<file path="src/rtl/ps2_host_tx.sv">
// ps2_host_tx: host-to-device PS/2 command transmitter.
// Drives the shared PS/2 clock/data pins through open-drain enables. It sends the
// request-to-send sequence, shifts the byte out on device clock falling edges,
// then samples the device ACK. A transaction that stalls is ended by an overall timeout.
module ps2_host_tx #(
    parameter int INHIBIT_CYCLES = 5000,
    parameter int TIMEOUT_CYCLES = 750000
) (
    input  logic       clk,
    input  logic       rst,
    input  logic [7:0] tx_data,
    input  logic       tx_valid,
    output logic       tx_ready,
    input  logic       ps2_clk_in,
    input  logic       ps2_data_in,
    output logic       ps2_clk_oe,
    output logic       ps2_data_oe,
    output logic       busy,
    output logic       done,
    output logic       ack_ok,
    output logic       err_timeout
);

    localparam logic [2:0] S_IDLE      = 3'd0;
    localparam logic [2:0] S_INHIBIT   = 3'd1;
    localparam logic [2:0] S_REQ       = 3'd2;
    localparam logic [2:0] S_SEND      = 3'd3;
    localparam logic [2:0] S_ACK       = 3'd4;
    localparam logic [2:0] S_WAIT_IDLE = 3'd5;
    localparam logic [2:0] S_DONE      = 3'd6;

    localparam int IW = $clog2(INHIBIT_CYCLES + 1);
    localparam int TW = $clog2(TIMEOUT_CYCLES + 1);
    localparam logic [IW-1:0] INH_LAST = IW'(INHIBIT_CYCLES - 1);
    localparam logic [TW-1:0] TO_LAST  = TW'(TIMEOUT_CYCLES - 1);

    logic [2:0]    state;
    logic          clk_s1, clk_s2, clk_prev;
    logic          data_s1, data_s2;
    logic          fe;
    logic [9:0]    shreg;     // {stop, parity, data}, shifted out LSB first
    logic [3:0]    bit_cnt;
    logic [IW-1:0] inh_cnt;
    logic [TW-1:0] to_cnt;
    logic          ack_smp;   // ACK seen on the 11th clock; published on done

    assign tx_ready = (state == S_IDLE);
    assign fe       = clk_prev & ~clk_s2;

    // Two-flop synchronizers for the asynchronous pins; reset to the idle-high bus level
    // so leaving reset never fakes a falling edge.
    always_ff @(posedge clk) begin
        if (rst) begin
            clk_s1   <= 1'b1;
            clk_s2   <= 1'b1;
            clk_prev <= 1'b1;
            data_s1  <= 1'b1;
            data_s2  <= 1'b1;
        end else begin
            clk_s1   <= ps2_clk_in;
            clk_s2   <= clk_s1;
            clk_prev <= clk_s2;
            data_s1  <= ps2_data_in;
            data_s2  <= data_s1;
        end
    end

    // Transaction sequencer: all pin enables and status outputs are registered here.
    always_ff @(posedge clk) begin
        if (rst) begin
            state       <= S_IDLE;
            ps2_clk_oe  <= 1'b0;
            ps2_data_oe <= 1'b0;
            busy        <= 1'b0;
            done        <= 1'b0;
            ack_ok      <= 1'b0;
            err_timeout <= 1'b0;
            shreg       <= '0;
            bit_cnt     <= '0;
            inh_cnt     <= '0;
            to_cnt      <= '0;
            ack_smp     <= 1'b0;
        end else begin
            done        <= 1'b0;
            err_timeout <= 1'b0;
            case (state)
                S_IDLE: begin
                    ps2_clk_oe  <= 1'b0;
                    ps2_data_oe <= 1'b0;
                    if (tx_valid) begin
                        shreg      <= {1'b1, ~^tx_data, tx_data};
                        busy       <= 1'b1;
                        ps2_clk_oe <= 1'b1;
                        inh_cnt    <= '0;
                        state      <= S_INHIBIT;
                    end
                end
                S_INHIBIT: begin
                    if (inh_cnt == INH_LAST) begin
                        ps2_data_oe <= 1'b1;   // start bit while clock still held
                        state       <= S_REQ;
                    end else begin
                        inh_cnt <= inh_cnt + 1'b1;
                    end
                end
                S_REQ: begin
                    ps2_clk_oe <= 1'b0;        // hand the clock to the device
                    to_cnt     <= '0;
                    bit_cnt    <= '0;
                    state      <= S_SEND;
                end
                S_SEND, S_ACK, S_WAIT_IDLE: begin
                    if (to_cnt == TO_LAST) begin
                        // Timeout wins over any edge arriving this cycle.
                        ps2_clk_oe  <= 1'b0;
                        ps2_data_oe <= 1'b0;
                        ack_ok      <= 1'b0;
                        err_timeout <= 1'b1;
                        done        <= 1'b1;
                        busy        <= 1'b0;
                        state       <= S_IDLE;
                    end else begin
                        to_cnt <= to_cnt + 1'b1;
                        if (state == S_SEND && fe) begin
                            ps2_data_oe <= ~shreg[0];
                            shreg       <= {1'b0, shreg[9:1]};
                            bit_cnt     <= bit_cnt + 1'b1;
                            if (bit_cnt == 4'd9)
                                state <= S_ACK;
                        end else if (state == S_ACK && fe) begin
                            ack_smp <= ~data_s2;
                            state   <= S_WAIT_IDLE;
                        end else if (state == S_WAIT_IDLE && clk_s2 && data_s2) begin
                            ack_ok <= ack_smp;
                            done   <= 1'b1;
                            busy   <= 1'b0;
                            state  <= S_DONE;
                        end
                    end
                end
                S_DONE: begin
                    state <= S_IDLE;
                end
                default: begin
                    state <= S_IDLE;
                end
            endcase
        end
    end

endmodule

</file>
<file path="config.mk">
export PLATFORM = asap7
export DESIGN_NAME = ps2_host_tx
export DESIGN_NICKNAME = d
export VERILOG_FILES = /design/src/rtl/ps2_host_tx.sv
export SDC_FILE = /design/constraint.sdc
export NUM_CORES = 1
export LEC_CHECK = 0
export BUFFER_PORTS_ARGS = -buffer_cell BUFx2_ASAP7_75t_R
export CORE_MARGIN = 1.2
export CORE_UTILIZATION = 40
export CORNER = WC
export CTS_BUF_LIST = BUFx8_ASAP7_75t_R
export DETAILED_ROUTE_END_ITERATION = 8
export HOLD_SLACK_MARGIN = 5.0
export PLACE_DENSITY_LB_ADDON = 0.25
export SLEW_MARGIN = 20
export SYNTH_ARGS = -nofsm -noshare
export SYNTH_HDL_FRONTEND = slang
export SYNTH_SLANG_ARGS = --single-unit
export TNS_END_PERCENT = 30
</file>
<file path="constraint.sdc">
# times in ps, capacitances in fF
create_clock -name clk -period 869 [get_ports clk]
set_clock_uncertainty 5 [all_clocks]
set_input_delay 0 -clock clk [delete_from_list [all_inputs] [get_ports clk]]
set_output_delay 0 -clock clk [all_outputs]
set_load 1 [all_outputs]
</file>
==> run_results.csv, run 1 <==
group,metric,value,unit
setup_path,r2r_end,"state[2]",
setup_path,crit_slowest_cell,"OR4x1",
synth,synth.most_common_cell,"DFFHQNx1",
synth,yosys_warnings,1,
timing,max_freq,1.83,GHz
setup_path,crit_type,"reg2reg",
timing,maxSlewViolCount,0,
finish,area_delta_synth_final,6.92,%
placement,io_buffers,19,
setup_path,ff2ff_path_depth,6,
floorplanning,initial_core_util,0.410,
synth,synth.top_cell.area_share,0.356,
setup_path,crit_top_cell,"OR4x1",
clock_tree,cts_max_level,3,
timing,tightestPinTransition,189,ps
placement,hpwl,622,um
finish,final_net_count,417,
synth,synth_nets,416,
setup_path,endpoint,"state[2]",
timing,min_period_over_period,0.628,
clock_tree,clk_pin_slew_worst_paths,22,ps
finish,final_layout_size_suffix_gt1_frac,0.372,
timing,relSlewSlack,0.408,
power_and_ir_drop,ir_drop,1.58,mV
setup_path,critPathLaunchType,"flop",
floorplanning,ioPinCount,20,
synth,ys.flop_type,"DFFHQNx1",
worst_hold_path,hp-class,"in2reg",
drt,routed_wl,893,um
grt,grt_max_degree,25,
setup_path,timing.critical_path.from,"to_cnt[0]",
drt,ant_nets,0,
setup_path,crit_chain,"OR4x1, OR2x2, OR5x1, AO221x1, OR4x1, OAI21x1",
floorplanning,die-area,187,um2
setup_path,cp_max_fo,9,
synth,ys_async_sr_fraction,0,
worst_hold_path,whs_path_depth,3,
drt,vias_per_cell,6.85,
grt,grt_use_total,0.0625,
synth,synth_area_leaders,"DFFHQNx1 36%, NAND2x1 5.9%, OA211x2 5.7%",
grt,grt_pass1_wl,1.47,mm
grt,grt-ovfl-total,0,
floorplanning,rows,41,
drt,wl_per_cell,1.82,um
floorplanning,die_h,13.7,um
power_and_ir_drop,leakagePower,661,nW
power_and_ir_drop,p_per_area,3890,mW/mm2
synth,synth_common_cells,"62 x DFFHQNx1, 39 x BUFx2, 34 x NAND2x1",
setup_path,crit_path_end_kind,"flop",
setup_path,arrival,598,ps
timing,timing.final.hold_violations,0,
finish,diodes,0,
clock_tree,cts-buffers-inserted,9,
synth,syn_area_per_cell,0.126,um2
clock_tree,cts_setup_buffers,0,
clock_tree,cts_tree,"done",
clock_tree,worstSkewPairLatency,76,ps
placement,gp_congestion,0.523,
drt,drt_iter0_drc,79,
clock_tree,clock_sinks,62,
clock_tree,clock-root-buffer,"BUFx8",
timing,setup_viol,0,
synth,yosysSeqAreaShare,0.356,
timing,tns,0,ps
synth,synthesis.area,50.8,um2
clock_tree,clock_path_buffers,2,
setup_path,rrSetupSlack,323,ps
timing,rsz0062_at_grt,"false",
drt,route.detailed.drc,0,
synth,synth.distinct_cells,37,
drt,num_vias,3365,
run_status,status,"finished, final reports clean",
flow_run,maxCapViolCount,0,
timing,finalCriticalPeriod,546,ps
setup_path,rr_startpoint,"to_cnt[0]",
finish,fill_cells,627,
grt,grt_pass1_vias,3136,
setup_path,cp_slowest_stage_delay,106,ps
synth,syn_inst,403,
setup_path,required,921,ps
synth,ys_ff_latch,62,
drt,drtPass1Iterations,4,
floorplanning,die-width,13.7,um
finish,final_util,0.439,
synth,yosys.area.top_type,"DFFHQNx1",
floorplanning,core,124,um2
cell type report:
type | count | area, um2 | area share
clock buffers | 10 | 1.75 | 0.0322
clock inverters | 6 | 0.350 | 0.00644
inverters | 33 | 1.44 | 0.0266
multi-input cells | 260 | 27.4 | 0.505
flip-flops and latches | 62 | 18.1 | 0.333
well taps | 82 | 2.39 | 0.0440
repair buffers | 38 | 2.89 | 0.0532
layer usage:
metal,GRT usage,routed length [um],share of wire,vias up
M5,0.0264,31,0.035,0
M1,-,-,-,1379
M7,0,0,0,-
M4,0.0178,42,0.047,29
M3,0.117,429,0.48,120
M2,0.146,390,0.44,1837
M6,0,0,0,0
layout by cell type, fill, tap and decap left out, drive strengths merged, types with 3 or more instances in the layout:
cell / synthesis / layout
AND2: 16 / 16
AND3: 14 / 14
AND4: 6 / 6
AND5: 3 / 3
AO21: 11 / 11
AOI21: 9 / 9
AOI211: 3 / 3
BUF: 48 / 48
DFFHQN: 62 / 62
INV: 33 / 39
NAND2: 34 / 34
NOR2: 12 / 12
OA21: 20 / 20
OA211: 25 / 25
OAI21: 22 / 22
OR2: 20 / 20
OR3: 20 / 20
OR4: 14 / 14
OR5: 8 / 8
XNOR2: 10 / 10
XOR2: 4 / 4
sequential cells by signal (all words and copies together) (netlist names), 3 cells and up:
register  cells
inh_cnt      13
shreg        10
to_cnt       20
bit_cnt       4
state         3
where the power goes:
group	internal (mW)	switching (mW)	leakage [nW]
registers	0.0789	0.00676	164
logic	0.0324	0.0356	459
clock network	0.0319	0.0252	37.2
total	0.143	0.0675	661
metrics by stage:
stage | setup slack (ps) | area, um2 | hold WS (ps) | instances | power [mW]
floorplan | 354 | 50.8 | 11.4 | 403 | 0.153
global placement | 324 | 50.8 | 38.2 | 458 | 0.156
detailed placement | 324 | 50.8 | 37.2 | 458 | 0.156
CTS | 326 | 54.0 | 5.04 | 489 | 0.213
global route | 306 | 54.3 | 5.06 | 491 | 0.219
finish | 323 | 54.3 | 7.56 | 491 | 0.211
cell families (layout without fill, tap and decap cells):
logic type	count (synthesis)	after routing	synth area share
AND/OR/NAND/NOR	150	150	0.278
AO/OA/AOI/OAI	96	96	0.217
flip-flops	62	62	0.356
buffers and inverters	81	87	0.105
XOR/XNOR	14	14	0.0445
critical path, delay by kind of cell (launching register included):
kind,cells,cell delay (ps)
AO/OA/AOI/OAI,2,93
flip-flops,1,97
AND/OR/NAND/NOR,4,328
what timing repair did:
item,4_1_cts,5_1_grt
endpoints found under the hold margin,17,0
hold buffers,15,0
endpoints found under the setup margin,0,0
gates resized for setup,0,0
worst min-delay path by stage:
stage                      from  endpoint  slack [ps]
floorplan            ps2_clk_in    clk_s1          11
global placement    ps2_data_in   data_s1          38
detailed placement   ps2_clk_in    clk_s1          37
CTS                  tx_data[1]  shreg[1]           5
global route         tx_data[7]  shreg[7]           5
finish               tx_data[1]  shreg[1]           8
Note: power is estimated with default switching activity, not from simulation.
==> inputs of run 2 (changes only) <==
- clock period: 869 -> 500 ps (I/O delays scaled with it)
==> run 2 against run 1 <==
Effect of this change:
- wire length increased by 2.4%
- non-clock buffer count increased by 13
- critical path depth unchanged
- combinational power increased by 80%
- sequential share of layout area decreased by 0.70 points
- register-to-register slack got worse by 300 ps
- die area unchanged
- count of clock-buffer cells in the layout increased by 2
- fmax increased by 13%
- total power increased by 79%
- clock power increased by 91%
- critical path type unchanged
- design area increased by 2.1%
==> run_results.csv, run 2 (synthesis gave the netlist of run 1 again) <==
group,metric,value,unit
setup_path,path_buf_inv,0,
finish,final_util,0.448,
clock_tree,clk_pin_slew_worst_paths,22,ps
drt,m3_length,450,um
worst_hold_path,hold_end,"to_cnt[14]",
floorplanning,ioPinCount,20,
clock_tree,cts-buffers-inserted,9,
floorplanning,die-area,187,um2
worst_hold_path,worstHoldStart,"rst",
drt,ant_nets,0,
timing,rsz0062_at_grt,"false",
setup_path,crit_path_end_kind,"flop",
setup_path,crit_slowest_cell,"OR5x2",
setup_path,crit_top_cell,"OR4x1",
clock_tree,clock_path_buffers,2,
timing,timing.final.hold_violations,0,
placement,io_buffers,19,
worst_hold_path,whs_path_depth,3,
timing,setup_viol,0,
finish,area_delta_synth_final,9.22,%
finish,regMostFlops,"to_cnt",
grt,grt_use_total,0.0631,
timing,min_period_over_period,0.962,
drt,wl_per_cell,1.81,um
timing,relSlewSlack,0.500,
setup_path,critPathLaunchType,"flop",
setup_path,arrival,533,ps
drt,drtPass1Iterations,4,
placement,gp_congestion,0.529,
floorplanning,core,124,um2
setup_path,r2r_end,"to_cnt[19]",
timing,tns,0,ps
finish,diodes,0,
timing,postLayoutSetupSlackWorst,18.9,ps
timing,finalCriticalPeriod,481,ps
floorplanning,rows,41,
finish,reg_top3,"to_cnt: 20 flops, inh_cnt: 13 flops, shreg: 10 flops",
placement,place_ws,15.3,ps
worst_hold_path,hp-class,"in2reg",
setup_path,required,552,ps
finish,mostFrequentLayoutCells,"62 x DFFHQNx1, 49 x BUFx2, 34 x INVx1, 34 x NAND2x1, 25 x OA211x2",
setup_path,cp_max_fo,6,
drt,wl_m4,55,um
setup_path,rr_startpoint,"to_cnt[2]",
clock_tree,cts_tree,"done",
timing,maxSlewViolCount,0,
setup_path,crit_chain,"OR4x1, OR5x2, OR3x2, OR4x1, XNOR2x1, AND2x2",
drt,num_vias,3413,
drt,m2_length,387,um
clock_tree,clock_sinks,62,
timing,holdWs,6.53,ps
drt,vias_per_cell,6.77,
finish,final_net_count,430,
grt,grt_pass1_vias,3258,
drt,maxUsedRoutingLayer,"M5",
drt,routed_wl,914,um
timing,tightestPinTransition,160,ps
setup_path,cp_slowest_stage_delay,107,ps
power_and_ir_drop,leakagePower,691,nW
setup_path,crit_type,"reg2reg",
drt,route.detailed.drc,0,
floorplanning,die-width,13.7,um
floorplanning,die_h,13.7,um
grt,grt-ovfl-total,0,
flow_run,maxCapViolCount,0,
drt,drt_iter0_drc,47,
finish,largest_register_ffs,20,
setup_path,ff2ff_path_depth,6,
power_and_ir_drop,ir_drop,2.05,mV
grt,grt_max_degree,18,
floorplanning,initial_core_util,0.410,
finish,final_layout_size_suffix_gt1_frac,0.393,
clock_tree,cts_resized,0,
setup_path,crit_family,"simple AND/OR/NAND/NOR gates",
run_status,status,"finished, final reports clean",
clock_tree,worstSkewPairLatency,75,ps
clock_tree,cts_max_level,3,
timing,max_freq,2.08,GHz
grt,grt_pass1_wl,1.51,mm
placement,hpwl,664,um
clock_tree,clock-root-buffer,"BUFx8",
setup_path,rrSetupSlack,19,ps
power_and_ir_drop,p_per_area,6840,mW/mm2
finish,mostFrequentLayoutCell,"DFFHQNx1",
-- run 2: report_power, final --
group / switching (mW) / internal, mW / leakage [nW]
registers: 0.0102 / 0.137 / 164
logic: 0.0644 / 0.0577 / 484
clock network: 0.0439 / 0.0651 / 42.8
-- run 2: what timing repair did --
action	CTS	global route
hold endpoints to repair	3	1
hold buffers	5	1
setup buffers	0	1
setup endpoints to repair	0	2
-- run 2: area by class of cell --
class,instances,area [um2]
fillers,625,68.3
clock inverters,4,0.248
multi-input cells,260,27.4
well taps,82,2.39
clock buffers,12,2.10
flip-flops and latches,62,18.1
inverters,33,1.44
repair buffers,51,3.81
-- run 2: worst min-delay path: cells and delay by family --
kind | cells | cell delay (ps)
AO/OA/AOI/OAI | 1 | 24
buffers and inverters | 2 | 82
-- run 2: how the worst max path moves through the flow --
stage	startpoint	end	slack, ps	depth (start not counted)
final	to_cnt[2]	to_cnt[19]	19	6
after global routing	to_cnt[2]	to_cnt[19]	5	6
after CTS	to_cnt[13]	ps2_clk_oe	11	7
after detailed placement	to_cnt[13]	ps2_clk_oe	15	7
after global placement	to_cnt[2]	to_cnt[19]	20	6
after floorplan	to_cnt[0]	to_cnt[11]	-12	8
-- run 2: metrics by stage --
step           power, mW  instance area [um2]  cells
5_1_grt            0.392                 55.5    504
2_1_floorplan      0.265                 50.8    403
3_5_place_dp       0.273                 52.6    481
3_3_place_gp       0.273                 52.6    481
4_1_cts            0.381                 55.3    502
6_report           0.379                 55.5    504
-- run 2: routing by layer --
metal  GRT usage  up-vias
M7             0        -
M6             0        0
M5        0.0208        0
M4        0.0184       26
M3         0.125      127
M2         0.144     1856
M1             -     1404
==> inputs of run 3 (changes only) <==
- clock period: 500 -> 420 ps (I/O delays scaled with it)
==> run 3 against run 2 <==
Effect of this change:
- the flow now finishes with violations (negative setup slack)
- sequential power increased by 18%
- wire length increased by 8.5%
- non-clock buffer count increased by 59
- highest routed layer unchanged
- combinational power increased by 42%
- flip-flop and latch count unchanged
- sequential share of layout area decreased by 2.7 points
- first-iteration DRC count increased by 100%
- critical path depth unchanged
- core utilization increased by 4.0 points
- worst hold slack improved by 0.36 ps
==> run_results.csv, run 3 (synthesis gave the netlist of run 1 again) <==
group,metric,value,unit
run_status,status,"complete, but fails checks",
run_status,violations,"negative setup slack",
worst_hold_path,worstHoldStart,"tx_data[6]",
timing,max_freq,2.15,GHz
drt,route.detailed.drc,0,
power_and_ir_drop,p_per_area,7820,mW/mm2
power_and_ir_drop,leakagePower,803,nW
drt,drt_iter0_drc,94,
timing,timing.final.hold_violations,0,
timing,maxSlewViolCount,0,
placement,place_area,56.7,um2
power_and_ir_drop,ir_drop,2.74,mV
timing,holdWs,6.89,ps
grt,grt_pass1_wl,1.63,mm
setup_path,rrSetupSlack,-44,ps
drt,routed_wl,992,um
clock_tree,clk_pin_slew_worst_paths,23,ps
grt,grt_use_total,0.0690,
drt,drtPass1Iterations,4,
finish,largest_register_ffs,20,
finish,reg_top3,"to_cnt: 20 flops, inh_cnt: 13 flops, shreg: 10 flops",
setup_path,ff2ff_path_depth,6,
placement,hpwl,722,um
finish,mostFrequentLayoutCell,"BUFx2",
timing,finalCriticalPeriod,464,ps
finish,area_delta_synth_final,19.0,%
finish,fill_cells,654,
clock_tree,clock_path_buffers,2,
drt,m3_length,504,um
clock_tree,clock-root-buffer,"BUFx8",
setup_path,crit_type,"reg2reg",
finish,ff_latch_area,18.1,um2
setup_path,cp_max_fo,5,
setup_path,crit_path_end_kind,"flop",
finish,diodes,0,
timing,setup_viol,41,
worst_hold_path,hold_end,"shreg[6]",
drt,vias_per_cell,6.54,
clock_tree,clock_sinks,62,
timing,relSlewSlack,0.547,
floorplanning,die_h,13.7,um
setup_path,critPathLaunchType,"flop",
grt,grt-ovfl-total,0,
timing,min_period_over_period,1.11,
finish,multi_input_area,27.7,um2
floorplanning,initial_core_util,0.410,
finish,final_net_count,491,
worst_hold_path,hp-class,"in2reg",
drt,m2_length,413,um
drt,ant_nets,0,
floorplanning,rows,41,
floorplanning,die-width,13.7,um
setup_path,r2r_end,"state[2]",
floorplanning,core,124,um2
drt,num_vias,3697,
power_and_ir_drop,finalPower,0.473,mW
setup_path,rr_startpoint,"to_cnt[1]",
flow_run,maxCapViolCount,0,
placement,io_buffers,19,
grt,grt_pass1_vias,3498,
clock_tree,worstSkewPairLatency,77,ps
floorplanning,ioPinCount,20,
finish,final_cell_area,60.4,um2
timing,tns,-1067,ps
finish,mostFrequentLayoutCells,"95 x BUFx2, 62 x DFFHQNx1, 33 x INVx1, 33 x NAND2x1, 25 x OA211x2",
grt,grt_max_degree,17,
timing,postLayoutSetupSlackWorst,-44.4,ps
setup_path,required,470,ps
drt,wl_per_cell,1.76,um
timing,tightestPinTransition,145,ps
worst_hold_path,whs_path_depth,3,
finish,regMostFlops,"to_cnt",
setup_path,arrival,515,ps
drt,wl_m4,52,um
timing,rsz0062_at_grt,"true",
clock_tree,cts_tree,"done",
floorplanning,die-area,187,um2
clock_tree,cts_max_level,3,
finish,final_layout_size_suffix_gt1_frac,0.476,
clock_tree,cts-buffers-inserted,9,
placement,gp_congestion,0.531,
==> run 3: critical path: stages, from the launching register on <==
cell	delay, ps
DFFHQNx1	80
OR4x1	75
OR2x2	42
OR5x1	92
AO221x1	72
OR4x1	63
OAI21x1	15
==> run 3: per-stage QoR <==
stage,utilization,std cells,worst slack (ps)
6_report,0.488,565,-44.4
5_1_grt,0.488,565,-55.4
4_1_cts,0.486,562,-43.3
3_5_place_dp,0.458,533,-50.8
3_3_place_gp,0.458,533,-47.3
2_1_floorplan,-,403,-92.2
==> run 3: worst max path at each step <==
| stage | from | endpoint | slack, ps | depth (start not counted) |
|---|---|---|---|---|
| detailed placement | to_cnt[2] | to_cnt[5] | -51 | 8 |
| global route | to_cnt[13] | state[2] | -55 | 6 |
| floorplan | to_cnt[0] | to_cnt[11] | -92 | 8 |
| finish | to_cnt[1] | state[2] | -44 | 6 |
| CTS | to_cnt[13] | state[2] | -43 | 6 |
| global placement | to_cnt[12] | state[2] | -47 | 6 |
==> run 3: cell type report <==
type,instances,share of cell area
multi-input cells,262,0.459
clock inverters,6,0.00724
repair buffers,110,0.143
well taps,82,0.0396
inverters,33,0.0239
flip-flops and latches,62,0.299
clock buffers,10,0.0290
==> run 3: repair_timing <==
item	4_1_cts	5_1_grt
setup buffers	0	3
hold buffers	11	0
pin swaps	15	5
gates cloned	2	0
setup endpoints to repair	42	49
gates resized for setup	8	3
hold endpoints to repair	8	0
==> run 3: metal layers <==
metal | vias up | track usage | part of all wire
M1 | 1529 | - | -
M2 | 2026 | 0.154 | 0.42
M3 | 122 | 0.141 | 0.51
M4 | 20 | 0.0195 | 0.052
M5 | 0 | 0.0206 | 0.021
M6 | 0 | 0 | 0
M7 | - | 0 | 0
==> run 3: report_power, final <==
group / internal [mW] / leakage [nW] / total [mW] / switching (mW)
logic: 0.0897 / 599 / 0.175 / 0.0852
clock network: 0.0673 / 39.4 / 0.123 / 0.0554
registers: 0.163 / 164 / 0.175 / 0.0111
